$ cat src/rtl/uart_tx_fifo.sv
// uart_tx_fifo: UART transmitter fed by a FIFO with a valid/ready write port, runtime parity, 5..9 data bits.
// Latency: a word accepted on edge E into an empty, idle transmitter drives the start bit from edge E+1.
// Backpressure: tx_ready is low only while the FIFO holds FIFO_DEPTH words (registered state, no pop path).
// Optional feature macro UART_TX_BREAK_EN adds tx_break (line held low between frames while asserted).
module uart_tx_fifo #(
    parameter int CLKS_PER_BIT = 434,
    parameter int DATA_BITS    = 8,
    parameter int STOP_BITS    = 1,
    parameter int FIFO_DEPTH   = 4
) (
    input  logic                              sys_clk,
    input  logic                              rst,
    input  logic [DATA_BITS-1:0]              tx_data_in,
    input  logic                              tx_valid,
    output logic                              tx_ready,
    input  logic                              parity_en,
    input  logic                              even_odd,
`ifdef UART_TX_BREAK_EN
    input  logic                              tx_break,
`endif
    output logic [$clog2(FIFO_DEPTH+1)-1:0]   fifo_level,
    output logic                              busy,
    output logic                              serial_out
);

    localparam int LVL_W = $clog2(FIFO_DEPTH + 1);
    localparam int PTR_W = $clog2(FIFO_DEPTH);
    localparam int CNT_W = $clog2(STOP_BITS * CLKS_PER_BIT);
    localparam int BIT_W = $clog2(DATA_BITS);

    localparam logic [CNT_W-1:0] BIT_LAST  = CNT_W'(CLKS_PER_BIT - 1);
    localparam logic [CNT_W-1:0] STOP_LAST = CNT_W'(STOP_BITS * CLKS_PER_BIT - 1);
    localparam logic [BIT_W-1:0] DATA_LAST = BIT_W'(DATA_BITS - 1);
    localparam logic [LVL_W-1:0] LVL_FULL  = LVL_W'(FIFO_DEPTH);

    localparam logic [2:0] ST_IDLE   = 3'd0;
    localparam logic [2:0] ST_START  = 3'd1;
    localparam logic [2:0] ST_DATA   = 3'd2;
    localparam logic [2:0] ST_PARITY = 3'd3;
    localparam logic [2:0] ST_STOP   = 3'd4;
`ifdef UART_TX_BREAK_EN
    localparam logic [2:0] ST_BRK    = 3'd5;   // line held low
    localparam logic [2:0] ST_MARK   = 3'd6;   // one bit time of idle-high after a break
`endif

    // FIFO storage and bookkeeping
    logic [DATA_BITS-1:0] mem_q [FIFO_DEPTH];
    logic [PTR_W-1:0]     wr_ptr_q, rd_ptr_q;
    logic [LVL_W-1:0]     level_q;
    logic                 push, pop;

    // Frame state
    logic [2:0]           state_q, state_d;
    logic [CNT_W-1:0]     cnt_q, cnt_d;
    logic [BIT_W-1:0]     bit_q, bit_d;
    logic [DATA_BITS-1:0] shift_q, shift_d;
    logic                 par_en_q, par_en_d;
    logic                 par_bit_q, par_bit_d;
    logic                 ser_q, ser_d;
    logic                 bit_end;
    logic [DATA_BITS-1:0] head;

    assign tx_ready   = (level_q != LVL_FULL);
    assign push       = tx_valid && tx_ready;
    assign fifo_level = level_q;
    assign busy       = (state_q != ST_IDLE) || (level_q != '0);
    assign serial_out = ser_q;
    assign bit_end    = (cnt_q == BIT_LAST);
    assign head       = mem_q[rd_ptr_q];

    // FIFO data array; contents need no reset since the pointers define validity
    always_ff @(posedge sys_clk) begin
        if (push) begin
            mem_q[wr_ptr_q] <= tx_data_in;
        end
    end

    // FIFO pointers and occupancy; simultaneous push and pop keeps the level
    always_ff @(posedge sys_clk or posedge rst) begin
        if (rst) begin
            wr_ptr_q <= '0;
            rd_ptr_q <= '0;
            level_q  <= '0;
        end else begin
            if (push) wr_ptr_q <= wr_ptr_q + PTR_W'(1);
            if (pop)  rd_ptr_q <= rd_ptr_q + PTR_W'(1);
            case ({push, pop})
                2'b10:   level_q <= level_q + LVL_W'(1);
                2'b01:   level_q <= level_q - LVL_W'(1);
                default: level_q <= level_q;
            endcase
        end
    end

    // Frame sequencer: next state, baud/bit counters, and the registered line value
    always_comb begin
        state_d   = state_q;
        cnt_d     = cnt_q;
        bit_d     = bit_q;
        shift_d   = shift_q;
        par_en_d  = par_en_q;
        par_bit_d = par_bit_q;
        ser_d     = ser_q;
        pop       = 1'b0;
        case (state_q)
            ST_IDLE: begin
                ser_d = 1'b1;
`ifdef UART_TX_BREAK_EN
                if (tx_break) begin
                    state_d = ST_BRK;
                    ser_d   = 1'b0;
                end else
`endif
                if (level_q != '0) pop = 1'b1;
            end
            ST_START: begin
                if (bit_end) begin
                    state_d = ST_DATA;
                    ser_d   = shift_q[0];
                    cnt_d   = '0;
                    bit_d   = '0;
                end else begin
                    cnt_d = cnt_q + CNT_W'(1);
                end
            end
            ST_DATA: begin
                if (bit_end) begin
                    cnt_d = '0;
                    if (bit_q == DATA_LAST) begin
                        state_d = par_en_q ? ST_PARITY : ST_STOP;
                        ser_d   = par_en_q ? par_bit_q : 1'b1;
                    end else begin
                        bit_d   = bit_q + BIT_W'(1);
                        shift_d = shift_q >> 1;
                        ser_d   = shift_q[1];
                    end
                end else begin
                    cnt_d = cnt_q + CNT_W'(1);
                end
            end
            ST_PARITY: begin
                if (bit_end) begin
                    state_d = ST_STOP;
                    ser_d   = 1'b1;
                    cnt_d   = '0;
                end else begin
                    cnt_d = cnt_q + CNT_W'(1);
                end
            end
            ST_STOP: begin
                if (cnt_q == STOP_LAST) begin
                    // Back-to-back frames: go straight to the next start bit
                    if (level_q != '0) begin
                        pop = 1'b1;
                    end else begin
                        state_d = ST_IDLE;
                        ser_d   = 1'b1;
                    end
                end else begin
                    cnt_d = cnt_q + CNT_W'(1);
                end
            end
`ifdef UART_TX_BREAK_EN
            ST_BRK: begin
                if (!tx_break) begin
                    state_d = ST_MARK;
                    ser_d   = 1'b1;
                    cnt_d   = '0;
                end
            end
            ST_MARK: begin
                if (bit_end) begin
                    state_d = ST_IDLE;
                end else begin
                    cnt_d = cnt_q + CNT_W'(1);
                end
            end
`endif
            default: begin
                state_d = ST_IDLE;
                ser_d   = 1'b1;
            end
        endcase
        // A pop loads the word and freezes the parity settings for the whole frame
        if (pop) begin
            state_d   = ST_START;
            ser_d     = 1'b0;
            cnt_d     = '0;
            shift_d   = head;
            par_en_d  = parity_en;
            par_bit_d = even_odd ? ~^head : ^head;
        end
    end

    // Frame state registers; reset aborts any frame and returns the line high
    always_ff @(posedge sys_clk or posedge rst) begin
        if (rst) begin
            state_q   <= ST_IDLE;
            cnt_q     <= '0;
            bit_q     <= '0;
            shift_q   <= '0;
            par_en_q  <= 1'b0;
            par_bit_q <= 1'b0;
            ser_q     <= 1'b1;
        end else begin
            state_q   <= state_d;
            cnt_q     <= cnt_d;
            bit_q     <= bit_d;
            shift_q   <= shift_d;
            par_en_q  <= par_en_d;
            par_bit_q <= par_bit_d;
            ser_q     <= ser_d;
        end
    end

endmodule

$ cat config.mk
export PLATFORM = ihp-sg13g2
export DESIGN_NAME = uart_tx_fifo
export DESIGN_NICKNAME = d
export VERILOG_FILES = /design/src/rtl/uart_tx_fifo.sv
export SDC_FILE = /design/constraint.sdc
export NUM_CORES = 1
export LEC_CHECK = 0
export BUFFER_PORTS_ARGS = -buffer_cell sg13g2_buf_4
export CORE_ASPECT_RATIO = 0.9
export CORE_UTILIZATION = 60
export DETAILED_ROUTE_END_ITERATION = 16
export PLACE_DENSITY = 0.82
export SYNTH_ARGS = -nofsm -noshare
export SYNTH_HDL_FRONTEND = slang
export SYNTH_SLANG_ARGS = --single-unit
$ cat constraint.sdc
create_clock -name sys_clk -period 1.9 [get_ports sys_clk]
set_clock_uncertainty 0.05 [all_clocks]
set_input_delay 0.19 -clock sys_clk [delete_from_list [all_inputs] [get_ports sys_clk]]
set_output_delay 0.19 -clock sys_clk [all_outputs]
set_load 0.005 [all_outputs]
Word-level counts from Yosys, hierarchy flattened. Memories as Yosys holds them, arrays and structs flattened. Cells that the tools add are included. Widths: inputs -> output; s select.

Add/sub/neg operators: 6. $mul: 0. Divide/modulo/power cells: 0. Magnitude comparators: 0. Equal/unequal tests: 21. Shift-type cells: 0. Muxes and demuxes: 37. Bitwise logic cells: 0. Reduce and logical (&&, ||, !) cells: 18.

Operators by type and width (number): $mux 3 (11); $mux 8 (4); $mux 9 (3); $ne 3x3->1 const B (8); $pmux 9 s2 (1); $pmux 3 s5 (1); $mux 1 (13); $pmux 3 s2 (2); $ne 2x2->1 const B (5); $add 9x1->9 const B (1); $eq 9x9->1 const B (1); $reduce_bool 3->1 (3); $reduce_bool 2->1 (4); $reduce_xnor 8->1 (1); $reduce_xor 8->1 (1); $reduce_and 7->1 (1); $add 3x1->3 const B (2); $eq 3x2->1 const B (2); $eq 3x3->1 const B (2); $reduce_and 5->1 (1); $add 2x1->2 const B (2); $pmux 1 s4 (1); $reduce_and 4->1 (1); $eq 3x1->1 const B (1); other kinds (10) (10).

Register bits: 33. Latch bits: 0. Memory bits (writable): 32. Bits in read-only memories: 0. Input port bits: 13. Output and inout bits: 6. Word-level logic and storage cells: 93. Memories: 1.

Memory list: mem_q (depth 4, bits a word 8, rd ports 1, clocked after Yosys merged registers in 0, write ports 1, line 47) `logic [DATA_BITS-1:0] mem_q [FIFO_DEPTH];`.

Depth between registers and ports, before layout.
Word-level depth: 6. Gate-level depth with buffers: 8. Gate-level depth less buffers: 6.

Worst setup path before layout. Ideal clock, no wire load.

Kind: register to register. From: register cnt_q[1]. To: register shift_q[1]. Library setup time: 0.122 ns. Arrival: 1.135 ns. Required time: 1.728 ns. Setup slack: 0.593 ns. Cell stages (with the launch flop): 8. Path buffers: 3. Cell sequence: dfrbpq_1 -> nand2b_2 -> or4_2 -> buf_4 -> a21oi_1 -> buf_8 -> buf_8 -> mux2_1.

Longest elaborated chain between the ends: 5. Elaborated cells on any way between the ends: 8. Classes of those cells: eq/ne: 2; mux: 3; reduce/logical: 3.

Ends and longest elaborated chain: start, declared (line 54) `logic [CNT_W-1:0] cnt_q, cnt_d;`; start signal, assigned (line 207) `cnt_q <= cnt_d;`; $eq 9x9->1 * (line 68, 151); $mux 1 (line 151) `if (cnt_q == STOP_LAST) begin`; $pmux 1 s2 (line 105) `case (state_q)`; $ne 2x2->1 (no line) or $reduce_bool 2->1 (tied branches); $reduce_and 3->1 (no line); end signal, assigned (line 209) `shift_q <= shift_d;`; end, declared (line 56) `logic [DATA_BITS-1:0] shift_q, shift_d;`.

Every way passes the cells marked *; elsewhere a longest branch is shown, timed or not. A chain may end at the register's enable or synchronous reset.

Worst setup path after layout.
From: register state_q[0]. To: register cnt_q[6].

Longest elaborated chain between the ends: 4. Elaborated cells on any way between the ends: 12. Classes of those cells: eq/ne: 5; mux: 3; reduce/logical: 4.

Ends and longest elaborated chain: start, declared (line 53) `logic [2:0] state_q, state_d;`; start signal, assigned (line 206) `state_q <= state_d;`; $eq 3x3->1 (tied with other cells) (line 105); $pmux 1 s2 or $reduce_or 3->1 (tied branches); $ne 3x3->1 (no line) (tied with other cells); $reduce_and 2->1 (no line) or $mux 9 (tied branches).

Parallel ways exist; a longest one is shown, timed or not.

==> metrics <==
sequential area share after synthesis=0.536; post-route ant nets=0; I/O Buffers=18; RSZ-0062 raised after global routing=no; Worst-path clk slew=30 ps; Area Growth Syn to Fin=17.4%; YS warnings=1; Critical Path Sink Type=register; fin crit share=0.865; io pins=19; dpl ws=around 330 ps; switching portion of total power=0.230; die width=between 100 and 150 um; slack of the critical path=257 ps; maxcap violations=0; switching power=~1.3 mW; max-fanout violation count=1; n_diodes=0; Synth Instances=~270; Skew-Pair Late Insertion Delay=around 340 ps; Area contributors post-synth=dfrbpq_1 54%, mux2_1 16%, mux4_1 5.1%; vias per cell=approximately 6; multi-input logic area=about 2500 sq um; storage element area=between 3000 and 4000 sq um; status=complete, but fails checks; leading area contributor after synthesis=dfrbpq_1; Final nets=365; Sequential Power Share=0.534; Die Span Y=between 100 and 150 um; Max Slew Vio Count=0; Crit Path Class=reg -> reg; first-pass GRT wire length=14,500 um; site row count=24; grt total ovfl=0; Tapcell Cnt=0; post-layout min period=around 1600 ps; R2R Setup Slk=around 260 ps; post-synth top area share=0.536; Num CTS Buffers=17; Combinational Power Share=0.274; failing checks=fanout limit; GPL Wtd Cong=0.461; CP Max Fanout=8; share of cells above drive strength 1=0.112; via count=between 2k and 2.5k; Mean Syn Cell Area=approximately 22 sq um; final setup violation count=0; Metal3 global-route usage=0.116; Metal4 GRT Util=0; Core ar.=around 9400 sq um; drt initial violations=98; Slowest cell on crit path=o21ai_1; Worst Setup Start Kind=register; VDD IR-drop max=8.06 mV; data required time of the worst path=roughly 2100 ps; Clock Power Share=0.193; Pint=around 4.3 mW; clk buf depth=2; Synth Cell Area=approximately 5900 sq um; htree depth=4; DR WL/cell=roughly 24 um; Clock Sinks=65; Leakage=between 200 and 250 nW; largest net degree at the start of global routing=17; Hold Vio Cnt, Final=0; initial antenna violation count=0; GR peak layer=Metal2; initial core utilization=0.628; crit-path cells=nor2_1, nand2_1, o21ai_1, nand4_1, xor2_1, nor2_1; routed wire length=just under 9000 um; Slew @ Worst Pin=759 ps; Cell Pwr Density=approximately 790 nW/um^2; Fillers=401; DP Wirelength=around 6300 um; Pre-Repair DR Iteration Count=4; clock root buffer=buf_4; largest stage delay on the critical path=between 300 and 400 ps; setup TNS=0 ps; synth unique cells=31; synthesis-stage register bit count=65; total track usage=0.0736; Max transition margin=0.697; CTS tree=done; DIE AREA=~18,000 sq um; Metal2 GRT Util=0.188; vias in the first global route=around 2.3k; Crit path top cell by count=nor2_1; Fmax achieved=609 MHz; # DRC=0; Hold WC Path Type=in -> reg; Critical Path AT=around 1800 ps
-- worst paths after layout --
check / start / to / cells past startpoint
hold / removal: tx_valid / wr_ptr_q[1] / 3
hold reg to reg: shift_q[7] / shift_q[7] / 2
min in group asynchronous: rst / shift_q[3] / 2
max in group asynchronous: rst / state_q[1] / 4
setup / recovery: state_q[0] / cnt_q[6] / 6
setup reg to reg: state_q[0] / cnt_q[6] / 6
-- per-stage QoR --
stage	hold slack (ps)	cells	instance area [sq um]	utilization	power [mW]
2_1_floorplan	221	305	6160	-	4.18
4_1_cts	25.6	365	6970	0.738	5.56
5_1_grt	26.9	365	6970	0.738	5.81
3_5_place_dp	243	324	6350	0.672	4.47
6_report	35.0	365	6970	0.738	5.53
3_3_place_gp	234	324	6350	0.672	4.42
-- area by class of cell --
type / instances / area share
Inverter: 10 / 0.00781
Sequential cell: 65 / 0.457
Clock buffer: 17 / 0.0562
Tie cell: 32 / 0.0333
Multi-Input combinational cell: 185 / 0.361
Clock inverter: 15 / 0.0117
Timing Repair Buffer: 41 / 0.0734
-- metal layers --
layer	vias up	wire [um]	part of all wire
Metal5	-	0	0
Metal3	35	3890	0.45
Metal4	0	148	0.017
Metal2	984	4620	0.53
Metal1	1161	-	-
-- state kept, by name, summed over array words and instances (netlist names) --
register / flops
fifo_level: 3
mem_q: 32
wr_ptr_q: 2
shift_q: 8
rd_ptr_q: 2
par_en_q: 1
par_bit_q: 1
bit_q: 3
cnt_q: 9
serial_out: 1
state_q: 3
-- cells in the final DEF (no fill, tap or decap) --
| cell | count |
|---|---|
| a21oi_1 | 9 |
| a221oi_1 | 2 |
| a22oi_1 | 4 |
| and2_1 | 3 |
| buf_1 | 13 |
| buf_2 | 1 |
| buf_4 | 19 |
| buf_8 | 16 |
| dfrbpq_1 | 65 |
| dlygate4sd3_1 | 9 |
| inv_1 | 25 |
| mux2_1 | 52 |
| mux4_1 | 8 |
| nand2_1 | 18 |
| nand2_2 | 1 |
| nand2b_1 | 2 |
| nand2b_2 | 1 |
| nand3_1 | 8 |
| nand3b_1 | 2 |
| nand4_1 | 5 |
| nor2_1 | 19 |
| nor2b_1 | 5 |
| nor3_1 | 6 |
| nor3_2 | 1 |
| nor4_2 | 1 |
| o21ai_1 | 10 |
| or2_1 | 3 |
| or3_1 | 1 |
| or4_2 | 1 |
| tiehi | 32 |
| xnor2_1 | 12 |
| xor2_1 | 11 |
-- cell usage after synthesis --
| library cell | number |
|---|---|
| buf_1 | 2 |
| o21ai_1 | 10 |
| dfrbpq_1 | 65 |
| buf_8 | 3 |
| nor2b_1 | 5 |
| inv_1 | 10 |
| tiehi | 1 |
| mux2_1 | 52 |
| or2_1 | 3 |
| a221oi_1 | 2 |
| or3_1 | 1 |
| nand2b_1 | 2 |
| mux4_1 | 8 |
| buf_2 | 4 |
| nand2_2 | 1 |
| nor3_2 | 1 |
| and2_1 | 3 |
| or4_2 | 1 |
| xnor2_1 | 12 |
| a21oi_1 | 9 |
| xor2_1 | 11 |
| nor2_1 | 19 |
| nor4_2 | 1 |
| nand3_1 | 8 |
| nand2_1 | 18 |
| a22oi_1 | 4 |
| nand4_1 | 5 |
| nand2b_2 | 1 |
| buf_4 | 4 |
| nand3b_1 | 2 |
| nor3_1 | 6 |
-- critical path: cells and delay by family, from the launching register on --
family / cells / cell delay (ps)
and+or+nand+nor: 4 / 710
DFF: 1 / 220
AOI/OAI and AO/OA: 1 / 370
xor gates and xnor gates: 1 / 160
-- timing repair --
action,4_1_cts,5_1_grt
endpoints found under the hold margin,14,0
setup buffers,0,0
hold buffers,9,0
resized for setup,0,0
-- cell families (layout without fill, tap and decap cells) --
kind of cell | Yosys count | after routing | synth area share
compound gates | 25 | 25 | 0.0412
xor+xnor | 23 | 23 | 0.0562
buf+inv | 23 | 83 | 0.0394
flops | 65 | 65 | 0.536
mux | 60 | 60 | 0.210
other cells | 1 | 32 | 0.00122
simple gates | 77 | 77 | 0.115
-- power groups by stage --
stage | combinational, mW | sequential, mW | clock [mW]
2_1_floorplan | 1.33 | 2.84 | 0
3_3_place_gp | 1.46 | 2.96 | 0
3_5_place_dp | 1.50 | 2.97 | 0
4_1_cts | 1.53 | 2.96 | 1.08
5_1_grt | 1.65 | 3.00 | 1.15
6_report | 1.51 | 2.95 | 1.06
Note: power is estimated with default switching activity, not from simulation.
